## config.mk

```make
export PLATFORM = asap7
export DESIGN_NAME = alu_exec_stage
export DESIGN_NICKNAME = d
export VERILOG_FILES = /design/src/rtl/alu_exec_stage.sv
export SDC_FILE = /design/constraint.sdc
export NUM_CORES = 1
export LEC_CHECK = 0
export BUFFER_PORTS_ARGS = -buffer_cell BUFx2_ASAP7_75t_R
export CORE_MARGIN = 3
export CORE_UTILIZATION = 57
export CORNER = TC
export DETAILED_ROUTE_END_ITERATION = 16
export GPL_TIMING_DRIVEN = 0
export PLACE_DENSITY = 0.85
export SLEW_MARGIN = 15
export SYNTH_ARGS = -nofsm -noshare
export SYNTH_HDL_FRONTEND = slang
export SYNTH_SLANG_ARGS = --single-unit
```

## constraint.sdc

```tcl
# times in ps, capacitances in fF
create_clock -name clk -period 790 [get_ports clk]
set_input_delay 0 -clock clk [delete_from_list [all_inputs] [get_ports clk]]
set_output_delay 0 -clock clk [all_outputs]
set_load 1 [all_outputs]
```

## src/rtl/alu_exec_stage.sv

```systemverilog
// alu_exec_stage: multi-cycle execute stage wrapped around an 8x16 register file.
// Reads Rn into A and Rm into B through the regfile read port, shifts B, applies
// the ALU op, latches C and {Z,N,V}, writes C back to Rd, then pulses done.
// Optional macro ALU_EXEC_FWD_EN: when Rn==Rm, capture both operands in LOAD_A
// and skip LOAD_B, saving one cycle.
module alu_exec_stage #(
    parameter int DW = 16,
    parameter int RW = 3
) (
    input  logic          clk,
    input  logic          reset,
    input  logic          start,
    input  logic [RW-1:0] rn,
    input  logic [RW-1:0] rm,
    input  logic [RW-1:0] rd,
    input  logic [1:0]    op,
    input  logic [1:0]    shift,
    input  logic [DW-1:0] rf_data_out,
    output logic [RW-1:0] readnum,
    output logic [RW-1:0] writenum,
    output logic          write,
    output logic [DW-1:0] data_in,
    output logic [DW-1:0] c_out,
    output logic [2:0]    status,
    output logic          busy,
    output logic          done
);

    typedef enum logic [2:0] {IDLE, LOAD_A, LOAD_B, EXEC, WB, DONE} state_t;

    state_t        state, state_nxt;
    logic [RW-1:0] rn_l, rm_l, rd_l;
    logic [1:0]    op_l, shift_l;
    logic [DW-1:0] a_q, b_q, c_q;
    logic [2:0]    status_q;
    logic [DW-1:0] bs, alu_res;
    logic          alu_v;

    // State register; reset drops any in-flight command before it reaches WB.
    always_ff @(posedge clk or posedge reset) begin
        if (reset) state <= IDLE;
        else       state <= state_nxt;
    end

    // Next-state and state-decoded outputs; write/done depend on state only.
    always_comb begin
        state_nxt = state;
        readnum   = '0;
        write     = 1'b0;
        busy      = 1'b0;
        done      = 1'b0;
        case (state)
            IDLE:   if (start) state_nxt = LOAD_A;
            LOAD_A: begin
                readnum = rn_l;
                busy    = 1'b1;
`ifdef ALU_EXEC_FWD_EN
                state_nxt = (rn_l == rm_l) ? EXEC : LOAD_B;
`else
                state_nxt = LOAD_B;
`endif
            end
            LOAD_B: begin
                readnum   = rm_l;
                busy      = 1'b1;
                state_nxt = EXEC;
            end
            EXEC: begin
                busy      = 1'b1;
                state_nxt = WB;
            end
            WB: begin
                write     = 1'b1;
                busy      = 1'b1;
                state_nxt = DONE;
            end
            DONE:    begin
                done      = 1'b1;
                state_nxt = IDLE;
            end
            default: state_nxt = IDLE;
        endcase
    end

    // Shifter and ALU on the captured operands, with signed overflow for ADD/SUB.
    always_comb begin
        case (shift_l)
            2'b00:   bs = b_q;
            2'b01:   bs = {b_q[DW-2:0], 1'b0};
            2'b10:   bs = {1'b0, b_q[DW-1:1]};
            default: bs = {b_q[DW-1], b_q[DW-1:1]};
        endcase
        alu_v = 1'b0;
        case (op_l)
            2'b00: begin
                alu_res = a_q + bs;
                alu_v   = (a_q[DW-1] == bs[DW-1]) && (alu_res[DW-1] != a_q[DW-1]);
            end
            2'b01: begin
                alu_res = a_q - bs;
                alu_v   = (a_q[DW-1] != bs[DW-1]) && (alu_res[DW-1] != a_q[DW-1]);
            end
            2'b10:   alu_res = a_q & bs;
            default: alu_res = ~bs;
        endcase
    end

    // Command latch, operand capture and result/status latch.
    always_ff @(posedge clk or posedge reset) begin
        if (reset) begin
            rn_l     <= '0;
            rm_l     <= '0;
            rd_l     <= '0;
            op_l     <= '0;
            shift_l  <= '0;
            a_q      <= '0;
            b_q      <= '0;
            c_q      <= '0;
            status_q <= '0;
        end else begin
            case (state)
                IDLE: if (start) begin
                    rn_l    <= rn;
                    rm_l    <= rm;
                    rd_l    <= rd;
                    op_l    <= op;
                    shift_l <= shift;
                end
                LOAD_A: begin
                    a_q <= rf_data_out;
`ifdef ALU_EXEC_FWD_EN
                    if (rn_l == rm_l) b_q <= rf_data_out;
`endif
                end
                LOAD_B: b_q <= rf_data_out;
                EXEC: begin
                    c_q      <= alu_res;
                    status_q <= {alu_res == '0, alu_res[DW-1], alu_v};
                end
                default: ;
            endcase
        end
    end

    assign writenum = rd_l;
    assign data_in  = c_q;
    assign c_out    = c_q;
    assign status   = status_q;

endmodule

```

==> results.md, run 1 <==
* Multi-input combinational cell area at slightly above 60 um2
* Die area at 354 um2
* Sequential element share of the synthesized area at 0.267
* M2 Track Usage GR at 0.175
* Layout Skew at 3.94 ps
* Final antenna diode count at 0
* RSZ-0062 raised after global routing: no
* Total of cells resized after clock tree synthesis at 0
* Number of inserted filler cells in the final layout at 785
* Max capacitance violation total at 0
* Via count at between 7000 and 8000
* Inserted Clock Buffers at 9
* Number of cells on the worst reg-to-reg path at 17
* Max-slew headroom at 0.697
* Placed wire-length estimate after detailed placement at 1760 um
* Layer with the highest usage: M2
* Commonest register cell after synthesis: DFFASRHQNx1_ASAP7_75t_R
* Routed length per placed instance at 2.16 um
* M3 Wirelength at 1140 um
* M3 capacity usage during global routing at 0.158
* Routed M4 length at 313 um
* Count of buffers inserted at the top-level ports at 75
* Mean number of vias per cell at 7.26
* Initial core utilization at 0.590
* Setup total negative slack at 0 ps
* Cell type of the slowest stage on the worst timing path: DFFASRHQNx1_ASAP7_75t_R
* Worst Setup Start Kind: register
* Detailed Route Iter0 Violations at approximately 210
* Pin slew with the least headroom to its limit at ~97 ps
* Flip-flop and latch count after synthesis at 66
* Core Region at 159 um2
* Count of mapped cells out of synthesis at about 740
* All-layer global routing usage at 0.0784
* Fraction of M4 tracks used by global routing at 0.0292
* Depth of the critical timing path with buffers and inverters included at 17
* FF+latch area at around 25 um2
* Required @ worst endpoint at 837 ps
* Clk sinks at between 60 and 70
* NumNets Final at 1036
* Synthesized area divided by synthesized cell count at 0.126 um2
* Pins Over Slew Limit at 0
* Clock transition time at the flip-flop clock pins of the worst setup and hold paths at 24 ps
* Total setup violations reported at the end of the flow at 0
* Largest fanout on the critical path at 10
* Number of global-route vias before repair at between 7000 and 8000
* Worst hold path cell count at 4
* Synth warnings at 1
* Placement row count at 46
* Critical hold path startpoint: start
* Syn-to-layout area delta at 22.4%
* Height of the die at 18.8 um
* Count of unresolved DRC violations after routing at 0
* Share of the clock period used by the worst path at 0.788
* Result of the run: finished clean
* Post-synth cell types at 47
* Endpoint type of the worst setup path: register
* TritonCTS clock tree: done
* Depth of the CTS H-tree at 3
* Wire length after detailed routing at 2370 um
* Async SR Flop Fraction at 1.00
* Cells along the critical path: BUFx6f > BUFx6f > BUFx3 > OAI22x1 > NAND2x1 > FAx1 > INVx1 > AND2x2 > AO221x1 > AO32x1 > NAND2x1 > OR3x1 > AND5x1 > AND4x1 > AND4x1 > AND5x1 > AO32x1
* Critical path buffers and inverters at 4
* Arrival time of the worst setup path at about 670 ps
* Kind of critical path: reg -> reg
* Top achievable clock speed at 1610 MHz
* Total grt overflow at 0
* Largest delay share family, worst path: simple AND/OR/NAND/NOR gates
* Global-route wire length before repair at 3680 um
* Largest net degree at the start of global routing at 29
* Placer congestion estimate at 0.562
* Class of the tightest hold or removal check: in -> reg
* Routed Antenna Nets at 0
* Root buffer cell: BUFx4_ASAP7_75t_R
* Hold Violations, Final at 0
* Min Tclk post-route at just over 600 ps
* CP startpoint: shift_l[1]
* Fraction of layout cells with a size suffix above 1 at 0.495
* Detailed-routing wirelength on M2 at 868 um
* Area of the mapped netlist at between 90 and 100 um2
* Die width at 18.8 um
* Launch point of the worst reg-to-reg path: shift_l[1]
* Delay contributed by the slowest stage of the critical path at 63 ps
* Length of the first detailed-routing pass in iterations at 4
* Number of buffers between clock root and the deepest sink at 2
* Worst-skew pair later-pin latency at 64 ps
* IO Count at 76
## layout by cell type (no fill, tap or decap), types with 14 or more instances in the layout
cell type | Yosys | final
AND3x1_ASAP7_75t_R | 21 | 21
OA211x2_ASAP7_75t_R | 22 | 22
OR2x2_ASAP7_75t_R | 26 | 26
NOR2x1_ASAP7_75t_R | 33 | 33
AND2x2_ASAP7_75t_R | 46 | 46
OA21x2_ASAP7_75t_R | 80 | 80
OR3x1_ASAP7_75t_R | 27 | 27
DFFASRHQNx1_ASAP7_75t_R | 66 | 66
INVx1_ASAP7_75t_R | 55 | 54
AO21x1_ASAP7_75t_R | 42 | 42
AO211x2_ASAP7_75t_R | 14 | 14
AOI211x1_ASAP7_75t_R | 16 | 16
BUFx2_ASAP7_75t_R | 53 | 236
NAND2x1_ASAP7_75t_R | 98 | 98
MAJx2_ASAP7_75t_R | 15 | 15
TIEHIx1_ASAP7_75t_R | 1 | 66
## logic make-up after synthesis
| group | Yosys count | synth area share |
|---|---|---|
| compound gates | 239 | 0.323 |
| xor+xnor | 17 | 0.0292 |
| fa+ha+maj | 17 | 0.0254 |
| buf+inv | 117 | 0.0772 |
| flops | 66 | 0.267 |
| other cells | 1 | 0.000467 |
| simple gates | 284 | 0.278 |
## through the flow
stage | hold slack [ps] | instances | utilization | worst slack [ps] | cell area (um2)
3_3_place_gp | 27.2 | 973 | 0.659 | 177 | 105
3_5_place_dp | 23.9 | 975 | 0.662 | 175 | 105
4_1_cts | 3.53 | 1098 | 0.722 | 173 | 115
2_1_floorplan | 10.7 | 806 | - | 222 | 96.6
6_report | 5.49 | 1098 | 0.722 | 167 | 115
5_1_grt | 2.02 | 1098 | 0.722 | 150 | 115
## worst paths after layout
kind,end,slack [ps]
max,status[2],167
min,state[0],5
max reg2reg,status[2],167
min reg2reg,status[2],68
max in group asynchronous,a_q[5],731
min in group asynchronous,a_q[13],9
## cell type report
class | instances | share of cell area
plain buffers | 60 | 0.0408
flip-flops and latches | 66 | 0.218
clock inverters | 4 | 0.00267
well taps | 92 | 0.0234
tie cells | 66 | 0.0252
repair buffers | 185 | 0.121
multi-input cells | 557 | 0.535
clock buffers | 11 | 0.0113
inverters | 57 | 0.0224
## routing by layer
| metal | part of all wire | up-vias |
|---|---|---|
| M3 | 0.48 | 545 |
| M7 | 0 | - |
| M6 | 0 | 0 |
| M4 | 0.13 | 51 |
| M1 | - | 3044 |
| M2 | 0.37 | 4332 |
| M5 | 0.023 | 0 |
## worst reg2reg max path, delay by kind of cell (launching register included)
kind / cells / stage delay [ps]
AOI/OAI and AO/OA: 4 / 128
adders and majority gates: 1 / 39
buffers and inverters: 4 / 122
DFF: 1 / 63
and+or+nand+nor: 8 / 254
## repair_timing
| item | in CTS | in global routing |
|---|---|---|
| hold buffers | 108 | 0 |
| setup buffers | 0 | 0 |
| endpoints found under the hold margin | 73 | 0 |
## state kept, by name (all words and copies together) (netlist names)
name / count
a_q: 16
rn_l: 3
c_out: 15
op_l: 2
status: 3
rm_l: 3
state: 3
shift_l: 2
writenum: 3
b_q: 16
## Yosys cell counts (2+ instances only)
library cell,instances,area share
OA22x2_ASAP7_75t_R,4,0.0062
BUFx2_ASAP7_75t_R,53,0.041
AO32x1_ASAP7_75t_R,8,0.010
FAx1_ASAP7_75t_R,2,0.0044
BUFx6f_ASAP7_75t_R,3,0.0047
AND4x1_ASAP7_75t_R,6,0.0065
OA211x2_ASAP7_75t_R,22,0.027
NAND2x1_ASAP7_75t_R,98,0.091
XOR2x2_ASAP7_75t_R,3,0.0051
DFFASRHQNx1_ASAP7_75t_R,66,0.27
AO211x2_ASAP7_75t_R,14,0.035
MAJx2_ASAP7_75t_R,15,0.021
AOI211x1_ASAP7_75t_R,16,0.030
AOI22x1_ASAP7_75t_R,3,0.0047
OR4x1_ASAP7_75t_R,10,0.011
OAI21x1_ASAP7_75t_R,11,0.014
AO21x1_ASAP7_75t_R,42,0.039
OR2x2_ASAP7_75t_R,26,0.024
OR3x1_ASAP7_75t_R,27,0.025
NOR3x1_ASAP7_75t_R,4,0.0068
AOI221x1_ASAP7_75t_R,7,0.015
OAI22x1_ASAP7_75t_R,6,0.0093
BUFx3_ASAP7_75t_R,3,0.0028
OA221x2_ASAP7_75t_R,2,0.0050
OA31x2_ASAP7_75t_R,5,0.012
AO221x1_ASAP7_75t_R,6,0.0093
AND2x2_ASAP7_75t_R,46,0.043
NAND3x1_ASAP7_75t_R,7,0.012
INVx1_ASAP7_75t_R,55,0.026
AND3x1_ASAP7_75t_R,21,0.020
AND5x1_ASAP7_75t_R,4,0.0050
XNOR2x2_ASAP7_75t_R,13,0.022
AOI21x1_ASAP7_75t_R,8,0.010
NOR2x1_ASAP7_75t_R,33,0.031
OA21x2_ASAP7_75t_R,80,0.087
Power of run 1 is left out: the tool's default activity adds up to more than one toggle a clock period on the data nets, which glitch-free logic cannot reach.
==> run 2, diff against run 1 <==
==> constraint.sdc (replaced) <==
# times in ps, capacitances in fF
create_clock -name clk -period 620 [get_ports clk]
set_input_delay 0 -clock clk [delete_from_list [all_inputs] [get_ports clk]]
set_output_delay 0 -clock clk [all_outputs]
set_load 1 [all_outputs]
==> run 2 against run 1 <==
Worst setup slack lost 150 ps. Final cell count up 0.36%. Wire length increased by 0.17%. Largest cell class unchanged. Maximum frequency up 2.9%. Critical path type unchanged. Die area did not move. First-iteration DRC count shrank 9.3%.
==> results.md, run 2 (synthesized netlist as in run 1, its figures left out) <==
* Die width at 18.8 um (unchanged)
* Inserted Clock Buffers at 9 (unchanged)
* RSZ-0062 raised after global routing: no (unchanged)
* Worst Setup Start Kind: register (unchanged)
* Total setup violations reported at the end of the flow at 0 (unchanged)
* Setup slack of the most critical reg-to-reg path at 15 ps (was 167 ps)
* Mean number of vias per cell at 7.29 (was 7.26)
* Hold Violations, Final at 0 (unchanged)
* Total grt overflow at 0 (unchanged)
* Global-route wire length before repair at 3680 um (unchanged)
* Required @ worst endpoint at 667 ps (was 837 ps)
* NumNets Final at 1040 (was 1036)
* Max capacitance violation total at 0 (unchanged)
* Clock transition time at the flip-flop clock pins of the worst setup and hold paths at 25 ps (was 24 ps)
* Cell area reported after detailed placement at 105 um2 (unchanged)
* Syn-to-layout area delta at 22.8% (was 22.4%)
* Most used cells in the layout excluding fill and tap cells: BUFx2_ASAP7_75t_R (236), NAND2x1_ASAP7_75t_R (98), OA21x2_ASAP7_75t_R (80), DFFASRHQNx1_ASAP7_75t_R (66), TIEHIx1_ASAP7_75t_R (66) (unchanged)
* Routed length per placed instance at 2.16 um (about the same)
* Setup total negative slack at 0 ps (unchanged)
* Min Tclk post-route at 605 ps (was 623 ps)
* Layout Skew at 4.32 ps (was 3.94 ps)
* Placer congestion estimate at 0.562 (unchanged)
* Detailed Route Iter0 Violations at 194 (was 214)
* Non-filler instance count after layout at 1102 (was 1098)
* Number of buffers between clock root and the deepest sink at 2 (unchanged)
* Top achievable clock speed at 1650 MHz (was 1610 MHz)
* Class of the tightest hold or removal check: in -> reg (unchanged)
* All-layer global routing usage at 0.0784 (unchanged)
* Kind of critical path: reg -> reg (unchanged)
* Hold EP: state[0] (unchanged)
* TritonCTS clock tree: done (unchanged)
* Worst hold path cell count at 4 (unchanged)
* Clk sinks at 66 (unchanged)
* Via count at 8034 (was 7972)
* Die area at 354 um2 (unchanged)
* Height of the die at 18.8 um (unchanged)
* Root buffer cell: BUFx4_ASAP7_75t_R (unchanged)
* Endpoint type of the worst setup path: register (unchanged)
* Worst-skew pair later-pin latency at 65 ps (was 64 ps)
* Fin area at 115 um2 (about the same)
* Final core utilization at 0.724 (was 0.722)
* Fraction of layout cells with a size suffix above 1 at 0.497 (was 0.495)
* Most common cell after layout, fill and taps aside: BUFx2_ASAP7_75t_R (unchanged)
* Number of global-route vias before repair at 7187 (unchanged)
* Launch point of the worst reg-to-reg path: shift_l[1] (unchanged)
* Routed Antenna Nets at 0 (unchanged)
* Placement row count at 46 (unchanged)
* Final antenna diode count at 0 (unchanged)
* Initial core utilization at 0.590 (unchanged)
* Worst R2R End: status[2] (unchanged)
* Number of cells on the worst reg-to-reg path at 17 (unchanged)
* IO Count at 76 (unchanged)
* Count of buffers inserted at the top-level ports at 75 (unchanged)
* Depth of the CTS H-tree at 3 (unchanged)
* Wire length after detailed routing at 2380 um (was 2370 um)
* Count of unresolved DRC violations after routing at 0 (unchanged)
* Pins Over Slew Limit at 0 (unchanged)
* Pin slew with the least headroom to its limit at 101 ps (was 97.0 ps)
* Arrival time of the worst setup path at 652 ps (was 670 ps)
* Max-slew headroom at 0.685 (was 0.697)
* Critical hold path startpoint: start (unchanged)
* Number of inserted filler cells in the final layout at 785 (unchanged)
* Largest net degree at the start of global routing at 29 (unchanged)
* Placed wire-length estimate after detailed placement at 1760 um (unchanged)
* Result of the run: finished clean (unchanged)
* Multi-input combinational cell area at 61.4 um2 (unchanged)
* Number of cells after detailed placement at 975 (unchanged)
* Length of the first detailed-routing pass in iterations at 4 (unchanged)
* Core Region at 159 um2 (unchanged)
* FF+latch area at 25.0 um2 (unchanged)
* Largest fanout on the critical path at 10 (unchanged)
* Share of the clock period used by the worst path at 0.976 (was 0.788)
## run 2: changes by cell type in the layout (fill, tap and decap cells not counted), sizes merged
cell,delta
BUF,+4
## run 2: worst max-delay path: stages, from the launching register on
cell,delay (ps)
DFFASRHQNx1_ASAP7_75t_R,63
BUFx6f_ASAP7_75t_R,28
BUFx6f_ASAP7_75t_R,25
BUFx4f_ASAP7_75t_R,29
OAI22x1_ASAP7_75t_R,27
NAND2x1_ASAP7_75t_R,17
INVx1_ASAP7_75t_R,22
FAx1_ASAP7_75t_R,41
OA21x2_ASAP7_75t_R,35
OA31x2_ASAP7_75t_R,25
OA211x2_ASAP7_75t_R,39
OA211x2_ASAP7_75t_R,43
OA21x2_ASAP7_75t_R,28
OR4x1_ASAP7_75t_R,38
XNOR2x2_ASAP7_75t_R,28
AOI221x1_ASAP7_75t_R,22
AND5x1_ASAP7_75t_R,43
AO32x1_ASAP7_75t_R,25
## run 2: metrics by stage
step	setup slack, ps	hold WS, ps
final	15.0	5.33
after floorplan	52.3	10.7
after global placement	6.88	27.2
after global routing	0.364	2.02
after detailed placement	4.81	23.9
after CTS	2.67	3.53
## run 2: area by class of cell
class | count | share of cell area
plain buffers | 60 | 0.0409
flip-flops and latches | 66 | 0.217
tie cells | 66 | 0.0251
multi-input cells | 557 | 0.534
inverters | 57 | 0.0223
repair buffers | 189 | 0.124
clock inverters | 4 | 0.00266
clock buffers | 11 | 0.0113
well taps | 92 | 0.0233
## run 2: per-layer routing
layer,wire length (um),GRT usage,vias up,part of all wire
M1,-,-,3052,-
M2,868,0.175,4373,0.37
M3,1140,0.158,560,0.48
M4,316,0.0292,49,0.13
M5,53,0.0164,0,0.022
M6,0,0,0,0
M7,0,0,-,0
## run 2: worst max path at each step
stage,to,start,slack (ps),depth (start not counted)
2_1_floorplan,status[2],shift_l[0],52,17
3_3_place_gp,status[2],shift_l[1],7,17
3_5_place_dp,status[2],shift_l[1],5,17
4_1_cts,status[2],shift_l[1],3,17
5_1_grt,status[2],shift_l[1],0.4,17
6_report,status[2],shift_l[1],15,17
## run 2: what timing repair did
item	4_1_cts	5_1_grt
endpoints found under the hold margin	73	0
setup buffers	0	4
resized for setup	0	1
hold buffers	108	0
setup endpoints to repair	0	1
Power of run 2 is left out for the same reason.
==> run 3, diff against run 2 <==
--- a/config.mk
+++ b/config.mk
@@ -7,11 +7,11 @@
 export LEC_CHECK = 0
 export BUFFER_PORTS_ARGS = -buffer_cell BUFx2_ASAP7_75t_R
 export CORE_MARGIN = 3
-export CORE_UTILIZATION = 57
+export CORE_UTILIZATION = 55
 export CORNER = TC
 export DETAILED_ROUTE_END_ITERATION = 16
 export GPL_TIMING_DRIVEN = 0
-export PLACE_DENSITY = 0.85
+export PLACE_DENSITY = 0.86
 export SLEW_MARGIN = 15
 export SYNTH_ARGS = -nofsm -noshare
 export SYNTH_HDL_FRONTEND = slang
==> constraint.sdc (replaced) <==
# times in ps, capacitances in fF
create_clock -name clk -period 490 [get_ports clk]
set_input_delay 0 -clock clk [delete_from_list [all_inputs] [get_ports clk]]
set_output_delay 0 -clock clk [all_outputs]
set_load 1 [all_outputs]
==> run 3 against run 2 <==
Die area up 2.5%. Critical path depth unchanged. Wire length up 3.7%. The run now ends with setup timing unresolved. Register-to-register slack worse by 82 ps. Worst hold slack better by 0.25 ps. Clock skew up 0.98 ps. First-iteration DRC count down 8.2%. Sequential share of layout area down 1.2 points. Maximum frequency up 8.6%. Critical path type unchanged. Count of clock-buffer cells in the layout unchanged. Final cell count up 5.2%. Global-route usage down 0.079 points.
==> results.md, run 3 (synthesized netlist as in run 1, its figures left out) <==
* Detailed Route Iter0 Violations at 178 (was 194)
* Detailed-routing wirelength on M2 at 864 um (was 868 um)
* Largest fanout on the critical path at 4 (was 10)
* Global-route wire length before repair at 3700 um (was 3680 um)
* Final antenna diode count at 0 (unchanged)
* Placed wire-length estimate after detailed placement at 1730 um (was 1760 um)
* Min Tclk post-route at 557 ps (was 605 ps)
* Clock transition time at the flip-flop clock pins of the worst setup and hold paths at 25 ps (about the same)
* Kind of critical path: reg -> reg (unchanged)
* Die area at 363 um2 (was 354 um2)
* Cell type of the slowest stage on the worst timing path: DFFASRHQNx1_ASAP7_75t_R (unchanged)
* Height of the die at 19.1 um (was 18.8 um)
* Max-slew headroom at 0.699 (was 0.685)
* RSZ-0062 raised after global routing: yes (was no)
* Core Region at 165 um2 (was 159 um2)
* Required @ worst endpoint at 536 ps (was 667 ps)
* Share of the clock period used by the worst path at 1.14 (was 0.976)
* Total grt overflow at 0 (unchanged)
* Violated checks: setup timing
* Depth of the CTS H-tree at 3 (unchanged)
* Layout Skew at 5.29 ps (was 4.32 ps)
* Initial core utilization at 0.568 (was 0.590)
* Count of unresolved DRC violations after routing at 0 (unchanged)
* Largest delay share family, worst path: compound AO/OA/AOI/OAI gates (unchanged)
* Launch point of the worst reg-to-reg path: shift_l[1] (unchanged)
* Top achievable clock speed at 1800 MHz (was 1650 MHz)
* Inserted Clock Buffers at 9 (unchanged)
* Total setup violations reported at the end of the flow at 5 (was 0)
* Count of buffers inserted at the top-level ports at 75 (unchanged)
* Critical hold path startpoint: rd[1] (was start)
* NumNets Final at 1095 (was 1040)
* Largest net degree at the start of global routing at 21 (was 29)
* Most common cell after layout, fill and taps aside: BUFx2_ASAP7_75t_R (unchanged)
* Worst hold path cell count at 5 (was 4)
* Root buffer cell: BUFx4_ASAP7_75t_R (unchanged)
* Multi-input combinational cell area at 62.5 um2 (was 61.4 um2)
* Wire length after detailed routing at 2460 um (was 2380 um)
* Worst-skew pair later-pin latency at 66 ps (was 65 ps)
* Mean number of vias per cell at 7.13 (was 7.29)
* Critical path buffers and inverters at 4 (unchanged)
* Hold Violations, Final at 0 (unchanged)
* Result of the run: finished, violations left (was finished clean)
* Class of the tightest hold or removal check: in -> reg (unchanged)
* Placer congestion estimate at 0.559 (was 0.562)
* FF+latch area at 25.0 um2 (unchanged)
* Worst slack at placement at -105 ps (was 4.81 ps)
* Number of global-route vias before repair at 7243 (was 7187)
* IO Count at 76 (unchanged)
* M3 Wirelength at 1190 um (was 1140 um)
* Hold EP: writenum[1] (was state[0])
* TritonCTS clock tree: done (unchanged)
* All-layer global routing usage at 0.0777 (was 0.0784)
* Arrival time of the worst setup path at 603 ps (was 652 ps)
* Number of cells after detailed placement at 978 (was 975)
* Max capacitance violation total at 0 (unchanged)
* Pin slew with the least headroom to its limit at 96.2 ps (was 101 ps)
* Number of inserted filler cells in the final layout at 788 (was 785)
* Worst Slack Setup Final at -67.0 ps (was 15.0 ps)
* Non-filler instance count after layout at 1159 (was 1102)
* Die width at 19.1 um (was 18.8 um)
* Fraction of layout cells with a size suffix above 1 at 0.531 (was 0.497)
* Syn-to-layout area delta at 29.9% (was 22.8%)
* Routed M4 length at 358 um (was 316 um)
* Routed Antenna Nets at 0 (unchanged)
* Delay contributed by the slowest stage of the critical path at 63 ps (about the same)
* Most used cells in the layout excluding fill and tap cells: BUFx2_ASAP7_75t_R (235), NAND2x1_ASAP7_75t_R (95), OA21x2_ASAP7_75t_R (80), DFFASRHQNx1_ASAP7_75t_R (66), TIEHIx1_ASAP7_75t_R (66) (was BUFx2_ASAP7_75t_R (236), NAND2x1_ASAP7_75t_R (98), OA21x2_ASAP7_75t_R (80), DFFASRHQNx1_ASAP7_75t_R (66), TIEHIx1_ASAP7_75t_R (66))
* Number of buffers between clock root and the deepest sink at 2 (unchanged)
* Clk sinks at 66 (unchanged)
* Endpoint type of the worst setup path: register (unchanged)
* Via count at 8265 (was 8034)
* Pins Over Slew Limit at 0 (unchanged)
* Number of cells on the worst reg-to-reg path at 17 (unchanged)
* Worst Setup Start Kind: register (unchanged)
* Placement row count at 47 (was 46)
* Setup slack of the most critical reg-to-reg path at -67 ps (was 15 ps)
* Cells along the critical path: BUFx6f > BUFx12f > BUFx12f > OAI22x1 > NAND2x1 > FAx1 > INVx1 > AND2x2 > AO221x1 > AO32x1 > AO31x2 > OA222x2 > OA211x2 > XNOR2x1 > AOI221x1 > AND5x1 > AO32x1 (was BUFx6f > BUFx6f > BUFx4f > OAI22x1 > NAND2x1 > INVx1 > FAx1 > OA21x2 > OA31x2 > OA211x2 > OA211x2 > OA21x2 > OR4x1 > XNOR2x2 > AOI221x1 > AND5x1 > AO32x1)
* Length of the first detailed-routing pass in iterations at 4 (unchanged)
* Routed length per placed instance at 2.13 um (was 2.16 um)
* Worst R2R End: status[2] (unchanged)
run 3: cell types whose count changed in the layout (fill, tap and decap cells not counted), sizes merged:
cell,change
AO211,+1
BUF,+52
XNOR2,+2
run 3: worst min-delay path, stage by stage:
cell and delay, ps:
BUFx2_ASAP7_75t_R 15, BUFx2_ASAP7_75t_R 17, BUFx2_ASAP7_75t_R 17, OA21x2_ASAP7_75t_R 22, BUFx2_ASAP7_75t_R 17
run 3: worst max path at each step:
stage	startpoint	to	slack [ps]	depth (start not counted)
2_1_floorplan	shift_l[1]	status[2]	-60	17
3_3_place_gp	shift_l[1]	status[2]	-100	17
3_5_place_dp	shift_l[1]	status[2]	-105	17
4_1_cts	shift_l[1]	status[2]	-72	17
5_1_grt	shift_l[1]	status[2]	-78	17
6_report	shift_l[1]	status[2]	-67	17
run 3: final cells by class:
| cell class | count | area share |
|---|---|---|
| flip-flops and latches | 66 | 0.206 |
| clock inverters | 4 | 0.00275 |
| clock buffers | 11 | 0.00958 |
| multi-input cells | 560 | 0.514 |
| well taps | 94 | 0.0225 |
| inverters | 57 | 0.0217 |
| tie cells | 66 | 0.0237 |
| repair buffers | 243 | 0.159 |
| plain buffers | 58 | 0.0413 |
run 3: what timing repair did:
| action | 4_1_cts | 5_1_grt |
|---|---|---|
| endpoints found under the setup margin | 7 | 10 |
| setup buffers | 23 | 33 |
| cloned | 0 | 4 |
| hold buffers | 109 | 0 |
| pin swaps | 18 | 26 |
| gates resized for setup | 9 | 19 |
| hold endpoints to repair | 74 | 0 |
run 3: routing by layer:
layer	global-route usage	up-vias
M7	0	-
M6	0	0
M5	0.0160	2
M4	0.0318	41
M1	-	3166
M3	0.155	641
M2	0.173	4415
run 3: metrics by stage:
stage	hold WS, ps	util	TNS, ps	instance area [um2]
after floorplan	10.7	-	-128	97.0
after global placement	27.2	0.637	-312	105
after detailed placement	15.1	0.642	-341	106
after CTS	1.95	0.712	-229	118
after global routing	3.02	0.737	-287	122
final	5.58	0.737	-221	122
Power of run 3 is left out for the same reason.
